--- config.mk ---
export PLATFORM = ihp-sg13g2
export DESIGN_NAME = onectr_sequencer
export DESIGN_NICKNAME = d
export VERILOG_FILES = /design/src/rtl/onectr_pkg.sv /design/src/rtl/onectr_sequencer.sv
export SDC_FILE = /design/constraint.sdc
export NUM_CORES = 1
export LEC_CHECK = 0
export ABC_AREA = 1
export BUFFER_PORTS_ARGS = -buffer_cell sg13g2_buf_2
export CAP_MARGIN = 5
export CORE_UTILIZATION = 50
export DETAILED_ROUTE_END_ITERATION = 16
export PLACE_DENSITY = 0.73
export REMOVE_ABC_BUFFERS = 1
export SYNTH_ARGS = -nofsm -noshare
export SYNTH_HDL_FRONTEND = slang
export SYNTH_SLANG_ARGS = --single-unit
export TNS_END_PERCENT = 20
--- constraint.sdc ---
create_clock -name clk -period 1.4 [get_ports clk]
set_input_delay 0.28 -clock clk [delete_from_list [all_inputs] [get_ports clk]]
set_output_delay 0.28 -clock clk [all_outputs]
set_load 0.005 [all_outputs]
--- src/rtl/onectr_pkg.sv ---
// ----------------------------------------------------------------------------
// onectr_pkg
// Shared types and constants for the one-counter processor control path.
//   seq_state_t        sequencer state: IDLE, RUN, DONE
//   PCSIZE_DEFAULT     default program counter width
//   MAXCYCLES_DEFAULT  default watchdog limit in RUN cycles
//   WDOG_W             width of the RUN-cycle watchdog counter
// ----------------------------------------------------------------------------
package onectr_pkg;

    typedef enum logic [1:0] {
        IDLE = 2'd0,
        RUN  = 2'd1,
        DONE = 2'd2
    } seq_state_t;

    localparam int PCSIZE_DEFAULT    = 8;
    localparam int MAXCYCLES_DEFAULT = 1023;
    localparam int WDOG_W            = 16;

endpackage

--- src/rtl/onectr_sequencer.sv ---
// ----------------------------------------------------------------------------
// onectr_sequencer
// Program-flow controller for the one-counter processor. Owns the program
// counter, runs the start/done handshake, resolves jumps decoded from the
// current instruction, gates the register-file write enable and stops
// runaway programs with a RUN-cycle watchdog.
//
// Ports
//   clk          in   system clock, rising edge
//   rst          in   synchronous reset, active-low
//   start_i      in   start request, honoured in IDLE/DONE only
//   JP           in   unconditional jump (current instruction)
//   JF           in   jump-if-flag (current instruction)
//   Halt         in   end-of-program marker (current instruction)
//   Flag         in   datapath condition flag
//   JumpAddress  in   jump target (current instruction)
//   Wen_i        in   decoder register-file write enable
//   Wen          out  gated write enable to the datapath (combinational)
//   PCAddress    out  instruction ROM address (registered)
//   busy_o       out  high while a program runs
//   done_o       out  one-cycle pulse on normal completion
//   err_o        out  sticky watchdog / PC-overflow error
// ----------------------------------------------------------------------------
module onectr_sequencer
    import onectr_pkg::*;
#(
    parameter int PCSIZE    = PCSIZE_DEFAULT,
    parameter int MAXCYCLES = MAXCYCLES_DEFAULT
) (
    input  logic              clk,
    input  logic              rst,
    input  logic              start_i,
    input  logic              JP,
    input  logic              JF,
    input  logic              Halt,
    input  logic              Flag,
    input  logic [PCSIZE-1:0] JumpAddress,
    input  logic              Wen_i,
    output logic              Wen,
    output logic [PCSIZE-1:0] PCAddress,
    output logic              busy_o,
    output logic              done_o,
    output logic              err_o
);

    // Counter value seen during the last permitted RUN cycle.
    localparam logic [WDOG_W-1:0] LP_CYC_LAST = WDOG_W'(MAXCYCLES - 1);

    typedef struct packed {
        logic [PCSIZE-1:0] pc;
        logic              wrap;   // sequential step overflowed the PC
    } next_pc_t;

    // Jump resolution: JP beats JF, JF needs Flag, otherwise step by one.
    // A jump never counts as a wrap, even when it targets address 0.
    function automatic next_pc_t f_next_pc(
        input logic [PCSIZE-1:0] pc,
        input logic              jp,
        input logic              jf,
        input logic              flag,
        input logic [PCSIZE-1:0] jaddr
    );
        next_pc_t r;
        r.wrap = 1'b0;
        if (jp || (jf && flag)) begin
            r.pc = jaddr;
        end else begin
            r.pc   = pc + PCSIZE'(1);
            r.wrap = &pc;
        end
        return r;
    endfunction

    seq_state_t        r_state;
    logic [PCSIZE-1:0] r_pc;
    logic [WDOG_W-1:0] r_cyc;
    logic              r_busy;
    logic              r_done;
    logic              r_err;
    next_pc_t          w_next;

    assign w_next = f_next_pc(r_pc, JP, JF, Flag, JumpAddress);

    // NOTE: state registers use non-blocking assignments so every register in
    // this block samples pre-edge values; blocking here would make r_done and
    // r_state ordering-dependent.
    always_ff @(posedge clk) begin
        if (!rst) begin
            r_state <= IDLE;
            r_pc    <= '0;
            r_cyc   <= '0;
            r_busy  <= 1'b0;
            r_done  <= 1'b0;
            r_err   <= 1'b0;
        end else begin
            r_done <= 1'b0;
            unique case (r_state)
                IDLE, DONE: begin
                    if (start_i) begin
                        r_state <= RUN;
                        r_pc    <= '0;
                        r_cyc   <= '0;
                        r_err   <= 1'b0;
                        r_busy  <= 1'b1;
                    end else begin
                        r_state <= IDLE;
                    end
                end
                RUN: begin
                    r_cyc <= r_cyc + WDOG_W'(1);
                    if (Halt) begin
                        // PC holds on the halt instruction.
                        r_state <= DONE;
                        r_busy  <= 1'b0;
                        r_done  <= 1'b1;
                    end else if (r_cyc == LP_CYC_LAST) begin
                        r_state <= DONE;
                        r_busy  <= 1'b0;
                        r_err   <= 1'b1;
                    end else begin
                        r_pc <= w_next.pc;
                        if (w_next.wrap) begin
                            r_state <= DONE;
                            r_busy  <= 1'b0;
                            r_err   <= 1'b1;
                        end
                    end
                end
                default: begin
                    r_state <= IDLE;
                    r_busy  <= 1'b0;
                end
            endcase
        end
    end

    // Halt instructions never write; nothing writes outside RUN.
    assign Wen       = Wen_i && (r_state == RUN) && !Halt;
    assign PCAddress = r_pc;
    assign busy_o    = r_busy;
    assign done_o    = r_done;
    assign err_o     = r_err;

endmodule

# ---- Word-level counts from Yosys, hierarchy flattened
# Index checks and enable logic that the tools add are counted.
dict set report word_totals {
  register_bits 29
  input_bits 16
  out_inout_bits 12
  wordCells 54
}
dict set report classes {
  add_sub_neg 2
  eq_ne 8
  muxes 24
  reduce_logical 14
}
# operator n
set op_table {}
lappend op_table {{8-bit two-way mux} 4}
lappend op_table {{16-bit case mux with 2 select lines} 1}
lappend op_table {{16-bit by 1-bit adder with 16-bit output (second input constant)} 1}
lappend op_table {{16-bit by 10-bit == test with 1-bit output (second input constant)} 1}
lappend op_table {{16-bit two-way mux} 1}
lappend op_table {{8-bit case mux with 2 select lines} 1}
lappend op_table {{1-bit two-way mux} 11}
lappend op_table {{8-bit by 1-bit adder with 8-bit output (second input constant)} 1}
lappend op_table {{4-bit AND reduction} 2}
lappend op_table {{8-bit AND reduction} 1}
lappend op_table {{2-bit two-way mux} 3}
lappend op_table {{2-bit != test (second input constant)} 3}
lappend op_table {{2-bit AND reduction} 3}
lappend op_table {{4-bit != test (second input constant)} 1}
lappend op_table {{1-bit case mux with 2 select lines} 2}
lappend op_table {{2-bit case mux with 2 select lines} 1}
lappend op_table {{1-bit logical AND} 3}
lappend op_table {{3-bit != test (second input constant)} 1}
lappend op_table {{2-bit by 1-bit == test with 1-bit output (second input constant)} 1}
lappend op_table {{2-bit == test (second input constant)} 1}
lappend op_table {{2-bit zero test} 1}
lappend op_table {{2-bit nonzero test} 1}
lappend op_table {{2-bit OR reduction} 1}
lappend op_table {{1-bit zero test} 1}
lappend op_table {{1-bit logical OR} 1}

# ---- Longest topological paths before layout
# Gate-level depths: netlist of the first run.
dict set report depth {
  ltp_word 7
  depth_mapped 10
  mapped_depth_nobuf 9
}

# ---- Worst setup path after synthesis of the first run
# OpenSTA, ideal clock, no wires.
dict set report synth_timing {
  path_type {register to register}
  startpoint {register r_cyc[0]}
  endpoint {register r_cyc[15]}
  setup_ns 0.121
  t_arrival_ns 1.067
  t_required_ns 1.279
  setup_slack_ns 0.212
  stages_incl_launch_ff 9
  path_buffers 0
  synth_period_minus_slack_ns 1.188
  path_cell_list {dfrbpq_1 > nand2_2 > nor3_2 > nand4_1 > nor3_2 > nand3_1 > nand2_1 > nand2_1 > nor2_1}
}
dict set report synth_via {
  elab_chain_len 2
}
# element line_no
set synth_rtl {}
lappend synth_rtl {{start, declared} onectr_sequencer.sv:76} ;# logic [WDOG_W-1:0] r_cyc;
lappend synth_rtl {{start signal, assigned} onectr_sequencer.sv:110} ;# r_cyc <= r_cyc + WDOG_W'(1);
lappend synth_rtl {{16-bit by 1-bit adder with 16-bit output} onectr_sequencer.sv:110}
lappend synth_rtl {{16-bit case mux with 2 select lines} onectr_sequencer.sv:97} ;# unique case (r_state)
# Every way passes these cells.
# A chain may end at the register's enable or synchronous reset.

# ---- Worst setup path after layout of the first run
dict set report layout_timing {
  startpoint {register r_cyc[4]}
  endpoint {register r_cyc[15]}
}
# The elaborated chain is that of the path after synthesis.

==> results.md, run 1 <==
* Status: finished clean
* Most instantiated cells after synthesis: nand2_1 (49), dfrbpq_1 (29), inv_1 (27)
* Simple-gate share of the synthesized area at 29.86%
* Number of detailed-route iterations in the first pass at 4
* Tot GR Track Use at 6.197%
* Fill count at 328
* Gpl congestion at 0.4355
* Routed Antenna Nets at 0
* Fraction of layout cells with a size suffix above 1 at 13.47%
* RSZ-0062 raised after global routing: no
* Vias at 1563
* Clock Pin Slew Worst Setup and Hold Paths at 40 ps
* CTS tree: built
* Post-synthesis mux area share at 0%
* Max_cap viols at 0
* Min-delay src: rst
* # clock sinks at 29
* Yosys cell types at 23
* Fmax at 798.7 MHz
* Crit. End Element: flip-flop
* Complex-gate fraction of the synthesized area at 15.41%
* Yosys Warn Count at 1
* Xor-xnor portion of the synthesized cell area at 0.4817%
* Global-route wire length before repair at 8.668 mm
* Max Root-Sink Buffers at 2
* Antenna diode count at 0
* Max-slew headroom at 92.21%
* Ports at 28
* Vias in the first global route at 1544
* Top cell type's share of synthesized area at 47.14%
* Largest fanout on the critical path at 4
* Nets at 312
* Initial Util at 51.58%
* Die height at 112.6 µm
* Post-CTS setup buffer count at 0
* Most used flip-flop cell after synthesis: dfrbpq_1
* Min-Delay Path Class: in2reg
* Antenna violations before repair at 0
* Skew final at 4.959 ps
* Critical path launch point: r_cyc[4]
* Sequential element share of the synthesized area at 47.14%
* Rows at 20
* Mapped cell area at 0.003014 mm²
* Total Power at 1719 µW
* Area occupied by registers at 0.001421 mm²
* P_leak at 0.1476 µW
* GRT overflow at 0
* Critical path required time at 1500 ps
* Setup CP Type: reg2reg
* Worst skew pair latency at 220 ps
* Final period utilization at 89.43%
* Max-fanout violation count at 0
* Drt initial violations at 68
* Slew @ Worst Pin at 195.2 ps
* CP Launch Type: flip-flop
* Peak supply drop at 4.154 mV
* Post-Synthesis Cells at 222
* Final hold vios at 0
* CP Data Arrival Time at 1350 ps
* Period minus WS final at 1252 ps
* Pwr Density at 469.0 mW/mm²
* Most instantiated library cell after synthesis: nand2_1
* Tap cells at 0
* Number of vias per cell at 5.263
* HPWL after DPL at 4.131 mm
* Final setup vio count at 0
* I/O Buffers at 27
* R2r startpoint: r_cyc[4]
* CTS Buf Count at 9
* Pin count of the biggest net entering global routing at 9
* CORE AREA at 0.005842 mm²
* Multi-input logic area at 0.001386 mm²
* Clk Tree Root Cell: buf_4
* Top cells by area, synth: dfrbpq_1 (47%), nand2_1 (12%), a21oi_1 (6.0%), nor2_1 (6.0%), inv_1 (4.9%)
* Synthesized area per cell at 13.58 µm²
* Post-layout util at 62.73%
* Die footprint at 0.01269 mm²
* Die X at 112.6 µm
* Top cell type by total area after synthesis: dfrbpq_1
* Largest family of logic cells by synthesized area: simple AND/OR/NAND/NOR gates
* Wire per inst at 17.44 µm
* Synth-to-Final Area Change at 21.61%
* Post-route DRC at 0
* CTS H-tree depth at 3
* Worst Hold Margin at 247.2 ps
* Count of pins over their slew limit at 0
* Final wirelength at 5.179 mm
* Register bit total from synthesis at 29
worst max-delay path: stages, from the launching register on:
cell      delay [ps]
dfrbpq_1         210
nand2_1          100
nor2_1           160
nand4_1          200
nor3_2           140
nand3_1          150
nand2_1           60
nand2_1           50
nor2_1            60
sequential cells by signal (all words and copies together) (netlist names):
signal,cells
PCAddress,8
busy_o,1
done_o,1
err_o,1
r_cyc,16
r_state,2
logic make-up after synthesis:
group	after synthesis
AO/OA/AOI/OAI	46
buffers and inverters	34
other	1
flip-flops	29
XOR/XNOR	1
AND/OR/NAND/NOR	111
where the power goes:
group          switching (µW)  total [µW]  internal [µW]
clock network             203         444            241
registers                8.40        1150           1140
logic                    77.5         126           48.7
total                     289        1720           1430
layout by cell type (no fill, tap or decap):
cell type	netlist	final
a21o_1	1	1
a21oi_1	20	20
a221oi_1	7	7
a22oi_1	3	3
and2_1	1	1
and3_1	2	2
buf_1	5	15
buf_2	1	27
buf_4	1	9
dfrbpq_1	29	29
inv_1	27	30
nand2_1	49	49
nand2_2	1	1
nand2b_1	9	9
nand3_1	11	11
nand4_1	2	2
nor2_1	25	25
nor2b_1	4	4
nor3_1	5	4
nor3_2	2	3
o21ai_1	15	15
tiehi	1	29
xnor2_1	1	1
through the flow:
| step | setup TNS, ps | instance area, µm² | std cells | worst slack, ps |
|---|---|---|---|---|
| after global placement | 0 | 3511 | 285 | 163.3 |
| after global routing | 0 | 3665 | 297 | 22.39 |
| after floorplan | -581.8 | 3157 | 243 | -96.94 |
| after detailed placement | 0 | 3511 | 285 | 141.0 |
| after CTS | 0 | 3658 | 297 | 127.2 |
| final | 0 | 3665 | 297 | 148.0 |
path summary, 6_finish.rpt:
kind	end	slack, ps	cells past startpoint
setup reg to reg	r_cyc[15]	150	8
setup / recovery	r_cyc[15]	150	8
hold reg to reg	busy_o	310	2
hold / removal	PCAddress[6]	250	3
layout make-up:
| cell class | instances | area share, % |
|---|---|---|
| clock inverter | 3 | 0.4455 |
| timing repair buffer | 42 | 9.653 |
| inverter | 27 | 4.010 |
| sequential | 29 | 38.76 |
| multi-input combinational | 158 | 37.82 |
| tie | 29 | 5.743 |
| clock buffer | 9 | 3.564 |
repair_timing:
| action | CTS | global route |
|---|---|---|
| setup endpoints to repair | 0 | 2 |
| hold buffers | 0 | 0 |
| resized for setup | 0 | 1 |
metal layers:
| metal | wire length (µm) | global-route usage [%] | vias to the layer above |
|---|---|---|---|
| Metal3 | 2176 | 9.015 | 22 |
| Metal5 | 0 | 0 | - |
| Metal4 | 127 | 0 | 0 |
| Metal1 | - | - | 877 |
| Metal2 | 2875 | 16.73 | 664 |
Note: power is estimated with default switching activity, not from simulation.
==> run 2, diff against run 1 <==
--- a/config.mk
+++ b/config.mk
@@ -8,9 +8,12 @@
 export ABC_AREA = 1
 export BUFFER_PORTS_ARGS = -buffer_cell sg13g2_buf_2
 export CAP_MARGIN = 5
-export CORE_UTILIZATION = 50
+export CELL_PAD_IN_SITES_DETAIL_PLACEMENT = 0
+export CELL_PAD_IN_SITES_GLOBAL_PLACEMENT = 1
+export CORE_UTILIZATION = 43
 export DETAILED_ROUTE_END_ITERATION = 16
-export PLACE_DENSITY = 0.73
+export MAX_ROUTING_LAYER = Metal4
+export PLACE_DENSITY_LB_ADDON = 0.1
 export REMOVE_ABC_BUFFERS = 1
 export SYNTH_ARGS = -nofsm -noshare
 export SYNTH_HDL_FRONTEND = slang
==> run 2 against run 1 <==
Sequential power hardly changed. Flip-flop and latch count stayed put. First-iteration DRC count is 16% lower. Hold slack better by 18 ps. Combinational power is 8% higher. Highest routed layer unchanged. Cell count is 1.7% higher. Utilization is 6.4 points lower. Clock power is 0.9% higher. Clock skew is 2.7 ps lower. Non-clock buffer count is 5 higher.
==> results.md, run 2 (synthesis results as in run 1) <==
* Max-slew headroom at 87.88% (was 92.21%)
* Area occupied by registers at 0.001421 mm² (unchanged)
* CP Launch Type: flip-flop (unchanged)
* Design Area, Final at 0.003714 mm² (was 0.003665 mm²)
* CTS H-tree depth at 3 (unchanged)
* Vias in the first global route at 1612 (was 1544)
* Drt initial violations at 57 (was 68)
* CTS tree: built (unchanged)
* Fmax at 801.8 MHz (was 798.7 MHz)
* R2r startpoint: r_state[0] (was r_cyc[4])
* Worst reg2reg path endpoint: PCAddress[2] (was r_cyc[15])
* Final wirelength at 5.275 mm (was 5.179 mm)
* Max-fanout violation count at 0 (unchanged)
* Final setup vio count at 0 (unchanged)
* Vias at 1558 (was 1563)
* Final hold vios at 0 (unchanged)
* Final period utilization at 89.09% (was 89.43%)
* Routed Antenna Nets at 0 (unchanged)
* Min-delay src: rst (unchanged)
* Slew @ Worst Pin at 304.0 ps (was 195.2 ps)
* Critical path required time at 1120 ps (was 1500 ps)
* Top reg by flops: r_cyc (unchanged)
* Metal2 wire length at 2.878 mm (was 2.875 mm)
* Die footprint at 0.01409 mm² (was 0.01269 mm²)
* WHS Endpoint: r_cyc[13] (was PCAddress[6])
* Wire per inst at 17.47 µm (was 17.44 µm)
* Pwr Density at 466.4 mW/mm² (was 469.0 mW/mm²)
* Uppermost routed layer: Metal4 (unchanged)
* Area of placed instances at 0.003563 mm² (was 0.003511 mm²)
* P_leak at 0.1891 µW (was 0.1476 µW)
* Tot GR Track Use at 7.936% (was 6.197%)
* CP Data Arrival Time at 970 ps (was 1350 ps)
* CORE AREA at 0.006592 mm² (was 0.005842 mm²)
* R2r worst-path depth at 7 (was 8)
* Max reg flops at 16 (unchanged)
* Number of vias per cell at 5.159 (was 5.263)
* GRT overflow at 0 (unchanged)
* Metal4 WL post-DR at 53 µm (was 127 µm)
* Synth-to-Final Area Change at 23.24% (was 21.61%)
* Fill count at 400 (was 328)
* Antenna violations before repair at 0 (unchanged)
* Ports at 28 (unchanged)
* Nets at 317 (was 312)
* Pin count of the biggest net entering global routing at 9 (unchanged)
* # clock sinks at 29 (unchanged)
* RSZ-0062 raised after global routing: no (unchanged)
* Max_cap viols at 0 (unchanged)
* Rows at 21 (was 20)
* Crit. End Element: primary output (was flip-flop)
* Post-route DRC at 0 (unchanged)
* Fraction of layout cells with a size suffix above 1 at 13.58% (was 13.47%)
* Clk Tree Root Cell: buf_4 (unchanged)
* Die X at 118.7 µm (was 112.6 µm)
* Skew final at 2.292 ps (was 4.959 ps)
* Most frequent cells in the layout: nand2_1 (49), inv_1 (30), dfrbpq_1 (29), tiehi (29), buf_2 (27) (unchanged)
* Status: finished clean (unchanged)
* CTS hold repair buffers at 0 (unchanged)
* Gpl congestion at 0.5333 (was 0.4355)
* R2R setup slack at 160 ps (was 150 ps)
* Initial Util at 45.72% (was 51.58%)
* Max Root-Sink Buffers at 2 (unchanged)
* TNS Setup at 0 ps (unchanged)
* Multi-input logic area at 0.001383 mm² (was 0.001386 mm²)
* Most common cell after layout, fill and taps aside: nand2_1 (unchanged)
* Number of detailed-route iterations in the first pass at 4 (unchanged)
* Period minus WS final at 1247 ps (was 1252 ps)
* Die height at 118.7 µm (was 112.6 µm)
* HPWL after DPL at 4.210 mm (was 4.131 mm)
* Tap cells at 0 (unchanged)
* Largest fanout on the critical path at 5 (was 4)
* Min-Delay Path Class: in2reg (unchanged)
* DR WL Metal3 at 2.342 mm (was 2.176 mm)
* Setup CP Type: reg2out (was reg2reg)
* Post-CTS setup buffer count at 0 (unchanged)
* CTS Buf Count at 9 (unchanged)
* I/O Buffers at 27 (unchanged)
* Resized cells post-CTS at 0 (unchanged)
* Clock Pin Slew Worst Setup and Hold Paths at 40 ps (about the same)
* Worst skew pair latency at 220 ps (about the same)
* Antenna diode count at 0 (unchanged)
* Peak supply drop at 3.038 mV (was 4.154 mV)
* Count of pins over their slew limit at 0 (unchanged)
* Global-route wire length before repair at 8.748 mm (was 8.668 mm)
* Hold path depth at 3 (unchanged)
run 2: cell types whose count changed in the layout (fill, tap and decap cells not counted), sizes merged:
| cell | before | now |
|---|---|---|
| buf | 51 | 56 |
run 2: area by class of cell:
cell class                 instances  area share, %
inverter                          27          3.957
tie                               29          5.667
clock inverter                     3         0.4397
timing repair buffer              47          10.94
multi-input combinational        158          37.23
sequential                        29          38.25
clock buffer                       9          3.517
run 2: routing by layer:
layer	vias to the layer above	GRT usage (%)
Metal1	881	-
Metal2	658	14.43
Metal3	19	9.031
Metal4	0	0
Metal5	-	-
run 2: power by group:
part / internal [µW] / switching (µW)
combinational: 54.1 / 81.7
clock: 241 / 207
sequential: 1140 / 7.28
run 2: critical path: stages (launching register included):
cell and delay (ps):
dfrbpq_1 180, inv_1 40, nor2_1 140, buf_1 170, and3_1 140, buf_2 80
run 2: worst max path at each step:
stage | startpoint | to | slack (ps) | cells after the start
2_1_floorplan | r_state[0] | PCAddress[2] | -100 | 7
3_3_place_gp | start_i | PCAddress[3] | 90 | 8
3_5_place_dp | start_i | PCAddress[2] | 30 | 8
4_1_cts | r_cyc[4] | PCAddress[5] | 120 | 10
5_1_grt | r_state[0] | PCAddress[2] | 10 | 7
6_report | r_state[0] | Wen | 150 | 5
run 2: metrics by stage:
stage	setup WS, ps	hold WS, ps	power, µW	cells	utilization, %
2_1_floorplan	-96.94	261.6	1232	243	-
3_3_place_gp	88.26	281.5	1297	290	54.06
3_5_place_dp	30.32	281.5	1296	290	54.06
4_1_cts	118.9	256.9	1748	302	56.29
5_1_grt	11.17	255.0	1806	302	56.34
6_report	152.8	264.8	1732	302	56.34
